===== src/rtl/byte_packer_8b.sv =====
// Variable-length byte packer: compacts 0..8 byte beats into dense 8-byte words via a 16-byte accumulator.
// Optional BYTE_PACKER_STATS_EN adds packed_words / stall_cycles counters.
module byte_packer_8b (
    input  logic        clk,
    input  logic        reset_n,
    input  logic        in_valid,
    output logic        in_ready,
    input  logic [63:0] in_data,
    input  logic [3:0]  in_count,
    input  logic        in_flush,
    output logic        out_valid,
    input  logic        out_ready,
    output logic [63:0] out_data,
    output logic [3:0]  out_count
`ifdef BYTE_PACKER_STATS_EN
    ,
    output logic [15:0] packed_words,
    output logic [15:0] stall_cycles
`endif
);

    logic [127:0] acc;
    logic [4:0]   level;
    logic         flush_pending;

    logic         push;
    logic         pop;
    logic [3:0]   level_min;
    logic [3:0]   cnt_eff;
    logic [4:0]   pop_count;
    logic [4:0]   push_count;
    logic [4:0]   level_after_pop;
    logic [4:0]   level_next;
    logic [63:0]  in_masked;
    logic [127:0] acc_next;

    // Outputs depend only on registered state, never on inputs.
    assign in_ready  = (level <= 5'd8) && !flush_pending;
    assign out_valid = (level >= 5'd8) || (flush_pending && (level != 5'd0));
    assign level_min = (level >= 5'd8) ? 4'd8 : level[3:0];
    assign out_count = out_valid ? level_min : 4'd0;

    always_comb begin
        out_data = 64'd0;
        for (int k = 0; k < 8; k++) begin
            if (4'(k) < out_count)
                out_data[8*k +: 8] = acc[8*k +: 8];
        end
    end

    assign push = in_valid && in_ready;
    assign pop  = out_valid && out_ready;

    // Illegal counts 9..15 saturate to a full beat.
    assign cnt_eff         = in_count[3] ? 4'd8 : in_count;
    assign pop_count       = pop ? {1'b0, out_count} : 5'd0;
    assign push_count      = push ? {1'b0, cnt_eff} : 5'd0;
    assign level_after_pop = level - pop_count;
    assign level_next      = level_after_pop + push_count;

    always_comb begin
        in_masked = 64'd0;
        for (int k = 0; k < 8; k++) begin
            if (4'(k) < cnt_eff)
                in_masked[8*k +: 8] = in_data[8*k +: 8];
        end
    end

    // Bytes above level are always zero, so the new beat can simply be OR-ed in.
    always_comb begin
        acc_next = acc >> {pop_count, 3'b000};
        if (push)
            acc_next = acc_next | ({64'd0, in_masked} << {level_after_pop, 3'b000});
    end

    always_ff @(posedge clk or negedge reset_n) begin
        if (!reset_n) begin
            acc           <= 128'd0;
            level         <= 5'd0;
            flush_pending <= 1'b0;
        end else begin
            acc   <= acc_next;
            level <= level_next;
            if (push && in_flush && (level_next != 5'd0))
                flush_pending <= 1'b1;
            else if (level_next == 5'd0)
                flush_pending <= 1'b0;
        end
    end

`ifdef BYTE_PACKER_STATS_EN
    always_ff @(posedge clk or negedge reset_n) begin
        if (!reset_n) begin
            packed_words <= 16'd0;
            stall_cycles <= 16'd0;
        end else begin
            if (pop)
                packed_words <= packed_words + 16'd1;
            if (in_valid && !in_ready)
                stall_cycles <= stall_cycles + 16'd1;
        end
    end
`endif

endmodule


===== config.mk =====
export PLATFORM = ihp-sg13g2
export DESIGN_NAME = byte_packer_8b
export DESIGN_NICKNAME = d
export VERILOG_FILES = /design/src/rtl/byte_packer_8b.sv
export SDC_FILE = /design/constraint.sdc
export NUM_CORES = 1
export LEC_CHECK = 0
export ABC_AREA = 1
export BUFFER_PORTS_ARGS = -buffer_cell sg13g2_buf_4
export CORE_MARGIN = 18
export CORE_UTILIZATION = 46
export DETAILED_ROUTE_END_ITERATION = 8
export HOLD_SLACK_MARGIN = 0.15
export PLACE_DENSITY_LB_ADDON = 0.05
export SLEW_MARGIN = 30
export SYNTH_ARGS = -nofsm -noshare
export SYNTH_HDL_FRONTEND = slang
export SYNTH_SLANG_ARGS = --single-unit

===== constraint.sdc =====
create_clock -name clk -period 2 [get_ports clk]
set_clock_uncertainty 0.1 [all_clocks]
set_input_delay 0.4 -clock clk [delete_from_list [all_inputs] [get_ports clk]]
set_output_delay 0.4 -clock clk [all_outputs]
set_load 0.03 [all_outputs]

## Yosys cells after proc, flatten, opt, wreduce, memory -nomap -nowiden

Cells that the tools add are included.

- Register bits after elaboration: 134
- Latch bits: 0
- Memories: 0
- Memory bits (read-only): 0
- RAM bits: 0
- Output and inout bits: 70
- Word-level logic and storage cells: 62

- Add/sub/neg operators: 2
- Multipliers: 0
- Reductions and logical operators: 12
- Muxes and demuxes: 24
- Bitwise gates (word level): 1
- Divide/modulo/power cells: 0
- $lt $le $gt $ge: 18
- Shift operators: 2
- Equal/unequal tests: 0

Operators with widths:

| kind | number |
|---|---|
| $mux W128 | 1 |
| $mux W8 | 16 |
| $or A128 B128 Y128 | 1 |
| $shl A64 B8 Y128 | 1 |
| $shr A128 B7 Y128 | 1 |
| $lt A3 B4 Y1 const A | 8 |
| $mux W4 | 5 |
| $lt A1 B4 Y1 const A | 4 |
| $lt A2 B4 Y1 const A | 4 |
| $reduce_bool A5 Y1 | 2 |
| $logic_and A1 B1 Y1 | 6 |
| $add A5 B4 Y5 | 1 |
| $ge A5 B4 Y1 const B | 1 |
| $le A5 B4 Y1 const B | 1 |
| $logic_not A5 Y1 | 1 |
| $sub A5 B4 Y5 | 1 |
| $mux W1 | 2 |
| $reduce_bool A2 Y1 | 1 |
| $logic_not A1 Y1 | 1 |
| $logic_or A1 B1 Y1 | 1 |

## Logic depth before layout (Yosys ltp)

Gate-level depths: netlist of run 1.

- Depth in word-level cells: 10
- Mapped depth: 17
- Mapped depth without buffers: 13

## Least setup slack after synthesis of run 1

Ideal clock, no wire load.

- Kind: reg-to-reg
- From: register level[4]
- To: register flush_pending
- Cell stages (with the launch flop): 18
- Clock period less this slack: 1635 ps
- Required time: 1782 ps
- Setup time: 118 ps
- Buffers on the path: 5
- Slack: 365 ps
- Arrival: 1418 ps
- Cell sequence: dfrbpq_1 buf_4 inv_2 nand2_2 buf_4 nor2_1 nand2_1 buf_4 nand2_2 buf_8 inv_2 buf_8 nand2_2 inv_1 a21oi_1 nor2b_1 nor2b_1 nor2b_1

- Cells in the longest elaborated chain, start to end: 10

Ends and longest elaborated chain:

| item | RTL line | source |
|---|---|---|
| start, declared | 23 | `logic [4:0] level;` |
| start signal, assigned | 83 | `level <= level_next;` |
| branches (longest 3 deep; another with $ge A5 B4 Y1) | - |  |
| $mux W4 * | 41 | `assign out_count = out_valid ? level_min : 4'd0;` |
| named net out_count[3] | 14 | `output logic [3:0] out_count` |
| $mux W4 * | 56 | `assign pop_count = pop ? {1'b0, out_count} : 5'd0;` |
| $sub A5 B4 Y5 * | 58 | `assign level_after_pop = level - pop_count;` |
| $add A5 B4 Y5 * | 59 | `assign level_next = level_after_pop + push_count;` |
| $reduce_bool A5 Y1 | 84 | `if (push && in_flush && (level_next != 5'd0))` |
| $logic_and A1 B1 Y1 | 84 |  |
| $mux W1 or $reduce_bool A2 Y1 (tied branches) | - |  |
| end signal, assigned | 80 | `flush_pending <= 1'b0;` |
| end signal, assigned | 85 | `flush_pending <= 1'b1;` |
| end signal, assigned | 87 | `flush_pending <= 1'b0;` |
| end, declared | 24 | `logic flush_pending;` |

Mark *: on every way through the listed nets, which the timed path passes.
A chain may end at the register's enable or synchronous reset.

## Worst setup path in the final report of run 1

- From: register level[0]
- To: register acc[55]

- Cells in the longest elaborated chain, start to end: 9

Ends and longest elaborated chain:

| item | RTL line | source |
|---|---|---|
| branches (longest 8 deep; another with $ge A5 B4 Y1) | - |  |
| $mux W128 * | 72 | `if (push)` |
| named net acc_next[55] | 35 | `logic [127:0] acc_next;` |
| end signal, assigned | 82 | `acc <= acc_next;` |
| end, declared | 22 | `logic [127:0] acc;` |

Marks and branches as above.

==> impl_metrics.py, run 1 <==
metrics = {
    "status": {
        "status": "finished with violations",
        "violations": "max-fanout violations",
    },
    "cts": {
        "cts_tree": "done",
        "root_buffer": "buf_8",
        "numCtsBuffers": 49,
        "cts.htree.levels": 5,
        "clkTransAtPathRegs_ns": 0.03,
        "clock_latency_ns": 0.37,
        "ctsHoldBuffers": 0,
        "clk_path_buf_depth": 3,
        "cts_sinks": 134,
    },
    "floorplanning": {
        "dieArea_sq_um": 70900,
        "rows": 60,
        "core_sq_um": 52100,
        "initial_core_util_pct": 46.7,
        "die_y_um": 266,
        "n_tap_cell": 0,
        "io_pins": 143,
        "fp.dieW_um": 266,
    },
    "worst_setup_path": {
        "worstSetupEndpointType": "flip-flop",
        "worstPathArrival_ns": 2.06,
        "startpoint": "level[0]$_DFF_PN0_",
        "path_max_fanout": 8,
        "critPathKind": "reg -> reg",
        "cp-start-kind": "flip-flop",
        "cp.required_ns": 2.14,
        "rr_startpoint": "level[0]$_DFF_PN0_",
    },
    "detailed_routing": {
        "vias_per_cell": 5.97,
        "drt_first_iter_violations": 921,
        "ant_nets": 0,
        "drc": 0,
        "wl_per_cell_um": 27.5,
        "wl_metal2_um": 29200,
        "wl_metal4_um": 2220,
        "dr.pass1.iters": 5,
        "wl_metal3_um": 41200,
        "vias": 15800,
        "routed_wl_um": 72800,
    },
    "timing": {
        "maxSlewViolCount": 0,
        "worst_slack_ns": 0.0774,
        "setup_viol": 0,
        "grt_setup_unrepaired": "true",
        "tightest_slew_ns": 0.311,
        "max-slew-margin-rel_pct": 87.6,
        "holdWs_ns": 0.191,
        "post-route-period-util_pct": 96.1,
        "fin_crit_ns": 1.92,
        "fmax_ghz": 0.520,
        "fanout_violations": 1,
        "final_hold_viol_count": 0,
    },
    "synth": {
        "synth_comb_area_leader": "simple AND/OR/NAND/NOR gates",
        "syn_area_sq_um": 24400,
        "yosys.area_share.simple_pct": 40.8,
        "ys_types": 30,
        "syn_nets": 2254,
        "synth-compound-area-share_pct": 18.3,
        "synthXorXnorAreaFrac_pct": 0.0596,
        "avgSynthCellArea_sq_um": 11.2,
        "synth_cells": 2181,
        "yosys_warnings": 1,
        "synthMuxAreaShare_pct": 0.819,
        "synth-seq-area-share_pct": 26.9,
        "ys_ff_latch": 134,
    },
    "layout": {
        "final_nets": 2720,
        "design_area_sq_um": 29600,
        "syn2layout_area_growth_pct": 21.3,
        "layout-drive-gt1-share_pct": 14.3,
        "diodes": 0,
        "final_core_util_pct": 56.7,
    },
    "place": {
        "dp_hpwl_um": 61800,
        "place_ws_ns": -0.0877,
        "io_buffer_count": 142,
        "place_congestion": 0.549,
        "placed_area_sq_um": 27800,
    },
    "global_routing": {
        "grt_pass1_wl_um": 107000,
        "grt_overflow": 0,
        "grt_pass1_vias": 16500,
        "antenna_found_initial": 0,
        "grtUsageTotal_pct": 13.3,
        "grt_max_degree": 17,
    },
    "min_path": {
        "hold_path_class": "in -> reg",
        "hold_start": "in_flush",
    },
    "power": {
        "peakVddDrop_v": 0.0248,
        "p_leak_uw": 1.56,
        "total_power_uw": 22400,
        "powerDensity_nw_per_um2": 757,
    },
    "run": {
        "max_cap_violations": 0,
    },
}
[cell usage after synthesis]
cell type  instances  area [sq um]
nor2b_1           45           408
nand2_1          620          4500
nand2b_1         101           916
nor3_2             2          32.7
xnor2_1            1          14.5
a21oi_2            4          58.1
nand4_1            5          54.4
inv_2             11          79.8
nand3_1          219          1990
nor3_1            14           127
buf_4             46           668
nor2_2            17           185
nand2_2           18           196
buf_1             36           261
buf_16             2          90.7
inv_4              2          21.8
dfrbpq_1         134          6560
a221oi_1           4          58.1
o21ai_1          341          3090
and3_1             1          12.7
buf_8             39           920
buf_2             57           517
nor2_1           178          1290
a21o_1            13           165
nand3b_1           1          12.7
a21oi_1          106           962
a22oi_1           11           119
and2_1            23           209
mux2_1            11           200
inv_1            119           648
[flip-flops by register name (all words and copies together) (netlist names)]
signal / cells
acc: 128
flush_pending: 1
level: 5
[where the power goes]
part	total (uW)	internal (uW)	switching, uW
combinational	13000	4900	8100
clock	3430	2380	1050
sequential	5960	5480	473
total	22400	12800	9620
[worst max-delay path, cell delays in order, from the launching register on]
cell      delay (ns)
dfrbpq_2        0.22
nand2_2         0.10
inv_2           0.06
nand3_1         0.12
buf_8           0.13
nand2_2         0.06
buf_8           0.09
buf_8           0.07
buf_2           0.11
buf_2           0.12
nand2_1         0.06
o21ai_1         0.07
nand2_1         0.10
nand3_1         0.09
nand3_1         0.19
nand2_1         0.11
[worst paths after layout]
path	to	slack, ns	cells after the start
worst max-delay path	acc[55]$_DFF_PN0_	0.08	15
worst min-delay path	flush_pending$_DFFE_PN0P_	0.19	3
worst max register to register	acc[55]$_DFF_PN0_	0.08	15
worst min register to register	acc[121]$_DFF_PN0_	0.27	2
max in group asynchronous	acc[4]$_DFF_PN0_	1.07	3
min in group asynchronous	acc[114]$_DFF_PN0_	0.28	2
[timing repair]
item                       CTS  global route
setup endpoints to repair   64            82
gates cloned                 0             0
setup buffers                3             7
pin swaps                    2             8
resized for setup           10            17
[cell usage in the layout (no fill, tap or decap)]
cell type,n
o21ai_1,341
inv_2,12
dfrbpq_1,129
nor2b_2,1
mux2_1,11
nand3b_1,1
buf_1,331
a22oi_1,11
a21o_1,13
buf_2,67
xnor2_1,1
nand3_1,219
nand2_2,20
buf_8,54
nor3_1,14
nor2_1,176
buf_16,16
inv_4,2
nor2_2,19
nand2b_1,101
nand2_1,618
a21oi_1,104
dfrbpq_2,5
nor2b_1,44
buf_4,176
inv_1,124
nor3_2,2
a221oi_1,4
nand4_1,5
and3_1,1
and2_1,23
a21oi_2,6
[kinds of logic after synthesis]
logic type             after synthesis
flip-flops                         134
XOR/XNOR                             1
AO/OA/AOI/OAI                      479
AND/OR/NAND/NOR                   1244
buffers and inverters              312
multiplexers                        11
[layout make-up]
| cell class | count | area, sq um |
|---|---|---|
| fill | 3224 | 22600 |
| multi-input combinational | 1735 | 14600 |
| sequential | 134 | 6570 |
| timing repair buffer | 595 | 6060 |
| clock buffer | 49 | 1500 |
| inverter | 132 | 751 |
| clock inverter | 6 | 32.7 |
[layer usage]
| metal | track usage [%] | up-vias | share of wire (%) |
|---|---|---|---|
| Metal5 | 0.0835 | - | 0.29 |
| Metal1 | - | 8131 | - |
| Metal2 | 24.9 | 7329 | 40 |
| Metal3 | 27.6 | 359 | 57 |
| Metal4 | 0.0182 | 12 | 3.1 |
[stage by stage]
step	TNS, ns	std cells
finish	0	2651
CTS	0	2644
global placement	-0.0724	2584
floorplan	0	2181
detailed placement	-0.464	2586
global route	-0.227	2651
No activity file was read; power rests on OpenSTA's default activity.
==> run 2: changes to the inputs <==
CTS_BUF_LIST = sg13g2_buf_16   (was default)
==> run 2 against run 1 <==
  * The run still ends with max-fanout violations unresolved
  * Count of clock-buffer cells in the layout unchanged
  * Cell count decreased by 0.19%
  * Setup slack got worse by 0.0036 ns
  * Register-to-register slack about the same
  * Sequential power about the same
  * Global-route usage increased by 0.054 points
  * Clock power increased by 40%
  * Via count increased by 0.11%
  * Combinational power about the same
  * Routed wire length increased by 0.46%
  * Total power increased by 6.0%
  * Largest power group unchanged
==> impl_metrics.py, run 2 (synthesis results as in run 1) <==
metrics = {
    "place": {
        "dp_hpwl_um": 61800,
        "place_congestion": 0.549,
        "io_buffer_count": 142,
    },
    "layout": {
        "syn2layout_area_growth_pct": 24.0,
        "largest_register": "acc",
        "layout_commonest_cell": "nand2_1",
        "final_cell_mix": "nand2_1, o21ai_1, buf_1",
        "reg.largest.list": "acc: 128 flops, level: 5 flops, flush_pending: 1 flops",
        "final_nets": 2715,
        "final_core_util_pct": 58.0,
        "layout-drive-gt1-share_pct": 14.3,
        "fillerInstances": 3153,
        "diodes": 0,
        "largest_reg_flops": 128,
    },
    "worst_setup_path": {
        "cp.required_ns": 2.04,
        "worstSetupEndpointType": "flip-flop",
        "worstPathArrival_ns": 1.97,
        "path_max_fanout": 8,
        "rr_worst_depth": 14,
        "critPathKind": "reg -> reg",
        "cp-start-kind": "flip-flop",
    },
    "power": {
        "p_comb_share_pct": 54.6,
        "p_seq_share_pct": 25.1,
        "p_leak_uw": 1.54,
        "p_switching_uw": 9810,
        "p_clk_share_pct": 20.3,
        "p_int_uw": 13900,
        "peakVddDrop_v": 0.0153,
        "powerDensity_nw_per_um2": 785,
        "switching_share_pct": 41.3,
    },
    "floorplanning": {
        "n_tap_cell": 0,
        "initial_core_util_pct": 46.7,
        "io_pins": 143,
        "core_sq_um": 52100,
        "die_y_um": 266,
        "dieArea_sq_um": 70900,
        "rows": 60,
        "fp.dieW_um": 266,
    },
    "timing": {
        "holdWs_ns": 0.268,
        "fmax_ghz": 0.519,
        "post-route-period-util_pct": 96.3,
        "fanout_violations": 1,
        "grt_setup_unrepaired": "false",
        "maxSlewViolCount": 0,
        "final_hold_viol_count": 0,
        "max-slew-margin-rel_pct": 87.2,
        "tightest_slew_ns": 0.321,
        "fin_crit_ns": 1.93,
        "setup_viol": 0,
    },
    "detailed_routing": {
        "wl_per_cell_um": 27.7,
        "drt_first_iter_violations": 949,
        "dr.pass1.iters": 5,
        "wl_metal4_um": 2440,
        "wl_metal2_um": 29300,
        "vias_per_cell": 5.99,
        "vias": 15800,
        "drc": 0,
        "wl_metal3_um": 41300,
        "ant_nets": 0,
        "routed_wl_um": 73200,
    },
    "cts": {
        "cts.htree.levels": 5,
        "clock_latency_ns": 0.29,
        "clkTransAtPathRegs_ns": 0.02,
        "ctsHoldBuffers": 0,
        "clk_path_buf_depth": 3,
        "cts_sinks": 134,
        "cts_tree": "done",
        "root_buffer": "buf_16",
        "numCtsBuffers": 49,
    },
    "global_routing": {
        "grtUsageTotal_pct": 13.3,
        "grt_pass1_wl_um": 108000,
        "grt_pass1_vias": 16400,
        "antenna_found_initial": 0,
        "grt_overflow": 0,
        "grt_max_degree": 17,
    },
    "min_path": {
        "hold_path_class": "reg -> reg",
        "hold-path-cell-count": 2,
    },
    "status": {
        "violations": "max-fanout violations",
        "status": "finished with violations",
    },
    "run": {
        "max_cap_violations": 0,
    },
}
run 2: changes by cell type in the layout (fill, tap and decap cells not counted), moves of 2 or more:
cell / change
dfrbpq_2: -2
buf_16: +33
nor2_1: +2
buf_8: -33
buf_1: -7
buf_4: -3
nor2_2: -2
dfrbpq_1: +2
buf_2: +5
run 2: worst max-delay path, cell delays in order (launching register included):
cell and delay, ns:
dfrbpq_1 0.22, inv_2 0.05, nand4_1 0.11, buf_4 0.12, buf_1 0.09, nor2_2 0.17, nor2_1 0.08, buf_4 0.10
buf_4 0.10, buf_1 0.08, a21o_1 0.12, o21ai_1 0.10, nor2_1 0.10, nand2_1 0.09, nand3_1 0.15
run 2: repair_timing:
action,4_1_cts,5_1_grt
hold endpoints to repair,0,0
pin swaps,2,10
endpoints found under the setup margin,38,73
resized for setup,5,20
setup buffers,2,3
run 2: final cells by class:
cell class | instances | area (sq um) | area share (%)
clock buffers | 49 | 2220 | 7.36
clock inverters | 6 | 32.7 | 0.108
inverters | 132 | 751 | 2.49
multi-input cells | 1735 | 14600 | 48.4
flip-flops and latches | 134 | 6570 | 21.7
repair buffers | 590 | 6010 | 19.9
run 2: worst paths after layout:
check                                    from  slack (ns)            endpoint
setup reg to reg           level[4]$_DFF_PN0_        0.07   acc[18]$_DFF_PN0_
setup / recovery           level[4]$_DFF_PN0_        0.07   acc[18]$_DFF_PN0_
hold reg to reg            acc[121]$_DFF_PN0_        0.27  acc[121]$_DFF_PN0_
min in group asynchronous             reset_n        0.36  acc[114]$_DFF_PN0_
max in group asynchronous             reset_n        0.98   acc[65]$_DFF_PN0_
hold / removal             acc[121]$_DFF_PN0_        0.27  acc[121]$_DFF_PN0_
run 2: per-stage QoR:
step | cell area, sq um | setup slack [ns] | TNS (ns) | cells | power [uW]
floorplan | 24400 | 0.365 | 0 | 2181 | 14100
global placement | 27800 | -0.0307 | -0.0724 | 2584 | 18400
detailed placement | 27800 | -0.0877 | -0.464 | 2586 | 18500
CTS | 30100 | 0.00412 | 0 | 2643 | 23400
global route | 30200 | 0.000582 | 0 | 2646 | 25100
finish | 30200 | 0.0738 | 0 | 2646 | 23700
run 2: metal layers:
metal	share of wire (%)	track usage (%)	vias to the layer above
Metal1	-	-	8118
Metal2	40	25.2	7341
Metal3	56	27.5	378
Metal4	3.3	0.0182	12
Metal5	0.29	0.0835	-
run 2: power groups by stage:
stage | Sequential (uW) | Clock, uW | Combinational [uW]
6_report | 5960 | 4810 | 12900
5_1_grt | 6030 | 4940 | 14100
4_1_cts | 5940 | 4800 | 12600
3_5_place_dp | 5960 | 0 | 12500
3_3_place_gp | 5960 | 0 | 12400
2_1_floorplan | 5760 | 0 | 8380
==> run 3: changes to the inputs <==
clock period = 2.3 ns   (was 2 ns; I/O delays follow)
==> run 3 against run 2 <==
  * The flow still finishes with violations (max-fanout violations)
  * Count of clock-buffer cells in the layout is the same
  * Critical endpoint is now acc[24]$_DFF_PN0_
  * First-iteration DRC count shrank 2.2%
  * Global-route usage is essentially flat
  * Final area shrank 4.1%
  * Die area is the same
  * Combinational power shrank 17%
==> impl_metrics.py, run 3 (synthesis results as in run 1) <==
metrics = {
    "floorplanning": {
        "io_pins": 143,
        "dieArea_sq_um": 70900,
        "core_sq_um": 52100,
        "initial_core_util_pct": 46.7,
        "n_tap_cell": 0,
        "rows": 60,
        "die_y_um": 266,
        "fp.dieW_um": 266,
    },
    "cts": {
        "clkTransAtPathRegs_ns": 0.02,
        "clk_path_buf_depth": 3,
        "cts_tree": "done",
        "clock_latency_ns": 0.30,
        "root_buffer": "buf_16",
        "cts.htree.levels": 5,
        "cts_sinks": 134,
        "numCtsBuffers": 49,
    },
    "power": {
        "powerDensity_nw_per_um2": 691,
        "p_leak_uw": 1.60,
        "peakVddDrop_v": 0.0187,
        "total_power_uw": 20000,
    },
    "min_path": {
        "hold-path-cell-count": 2,
        "hold_start": "acc[121]$_DFF_PN0_",
        "hold_end": "acc[121]$_DFF_PN0_",
        "hold_path_class": "reg -> reg",
    },
    "layout": {
        "reg.largest.list": "acc: 128 flops, level: 5 flops, flush_pending: 1 flops",
        "final_cell_mix": "nand2_1, o21ai_1, buf_1",
        "diodes": 0,
        "largest_reg_flops": 128,
        "layout_commonest_cell": "nand2_1",
        "syn2layout_area_growth_pct": 18.9,
        "layout-drive-gt1-share_pct": 11.8,
        "final_cells": 2531,
        "final_nets": 2600,
        "fillerInstances": 3210,
        "largest_register": "acc",
    },
    "global_routing": {
        "grt_overflow": 0,
        "grt_pass1_wl_um": 107000,
        "grtUsageTotal_pct": 13.3,
        "grt_pass1_vias": 16000,
        "grt_max_degree": 17,
        "antenna_found_initial": 0,
    },
    "detailed_routing": {
        "drc": 0,
        "drt_first_iter_violations": 928,
        "dr.pass1.iters": 5,
        "vias": 15500,
        "wl_metal2_um": 28400,
        "wl_metal4_um": 2260,
        "routed_wl_um": 72300,
        "ant_nets": 0,
        "wl_metal3_um": 41600,
        "wl_per_cell_um": 28.6,
        "vias_per_cell": 6.13,
    },
    "timing": {
        "fanout_violations": 1,
        "holdWs_ns": 0.249,
        "max-slew-margin-rel_pct": 83.8,
        "grt_setup_unrepaired": "false",
        "post-route-period-util_pct": 95.7,
        "fmax_ghz": 0.454,
        "setup_viol": 0,
        "fin_crit_ns": 2.20,
        "maxSlewViolCount": 0,
        "tightest_slew_ns": 0.406,
        "final_hold_viol_count": 0,
    },
    "worst_setup_path": {
        "rr_worst_depth": 14,
        "r2r-end": "acc[24]$_DFF_PN0_",
        "path_max_fanout": 8,
        "rr_startpoint": "level[0]$_DFF_PN0_",
        "worstPathArrival_ns": 2.20,
        "reg2reg_slack_ns": 0.1,
        "worstSetupEndpointType": "flip-flop",
        "cp_common_cell": "o21ai_1",
        "crit_slowest_cell": "dfrbpq_1",
        "cp.required_ns": 2.30,
        "crit_path_cell_trace": "nand2_2 > inv_2 > nand3_1 > buf_4 > buf_8 > buf_2 > buf_1 > o21ai_1 > nand2_1 > o21ai_1 > nor2_1 > a21oi_1 > o21ai_1 > o21ai_1",
        "crit_family": "compound AO/OA/AOI/OAI gates",
        "cp_num_buf_inv": 5,
        "max_stage_delay_ns": 0.25,
        "critPathKind": "reg -> reg",
        "cp-start-kind": "flip-flop",
    },
    "status": {
        "violations": "max-fanout violations",
        "status": "finished with violations",
    },
    "place": {
        "dp_hpwl_um": 61100,
        "io_buffer_count": 142,
        "place_congestion": 0.535,
        "dp_cells": 2472,
    },
    "run": {
        "max_cap_violations": 0,
    },
}
==> run 3: cell count changes in the layout (fill, tap and decap cells not counted), sizes merged <==
cell | before | now
buf | 639 | 524
==> run 3: worst max-delay path by stage <==
| stage | cells past startpoint | to | from |
|---|---|---|---|
| after global routing | 7 | out_data[33] | level[3]$_DFF_PN0_ |
| final | 14 | acc[24]$_DFF_PN0_ | level[0]$_DFF_PN0_ |
| after global placement | 12 | acc[24]$_DFF_PN0_ | out_ready |
| after detailed placement | 12 | acc[24]$_DFF_PN0_ | out_ready |
| after floorplan | 11 | acc[3]$_DFF_PN0_ | out_ready |
| after CTS | 12 | acc[76]$_DFF_PN0_ | level[0]$_DFF_PN0_ |
==> run 3: timing repair <==
action | CTS | global route
cloned | 0 | 0
gates resized for setup | 1 | 0
hold buffers | 0 | 0
setup endpoints to repair | 8 | 9
pin swaps | 0 | 2
setup buffers | 0 | 4
==> run 3: where the power goes <==
group / internal, uW / switching [uW]
Clock: 3090 / 1100
Sequential: 4760 / 407
Combinational: 3790 / 6890
==> run 3: routing by layer <==
metal,up-vias,global-route usage (%),part of all wire [%]
Metal5,-,0,0.14
Metal4,20,0.0365,3.1
Metal3,354,27.9,57
Metal2,7281,24.8,39
Metal1,7866,-,-
==> run 3: area by class of cell <==
class / instances / area (sq um) / share of cell area, %
Multi-Input combinational cell: 1735 / 14600 / 50.4
Sequential cell: 134 / 6560 / 22.7
Timing Repair Buffer: 475 / 4800 / 16.6
Clock buffer: 49 / 2220 / 7.67
Inverter: 132 / 749 / 2.59
Clock inverter: 6 / 32.7 / 0.113
==> run 3: stage by stage <==
step | TNS, ns | instance area (sq um) | worst slack, ns | util [%]
after CTS | 0 | 28900 | 0.0364 | 55.5
after global routing | 0 | 29000 | 0.0366 | 55.6
after detailed placement | -0.149 | 26700 | -0.0749 | 51.1
after global placement | -0.0188 | 26600 | -0.0188 | 51.1
final | 0 | 29000 | 0.0978 | 55.6
after floorplan | 0 | 24400 | 0.623 | -
==> run 3: worst min-delay path: stages, from the launching register on <==
cell and delay (ns):
dfrbpq_1 0.17, nand3_1 0.08, o21ai_1 0.06
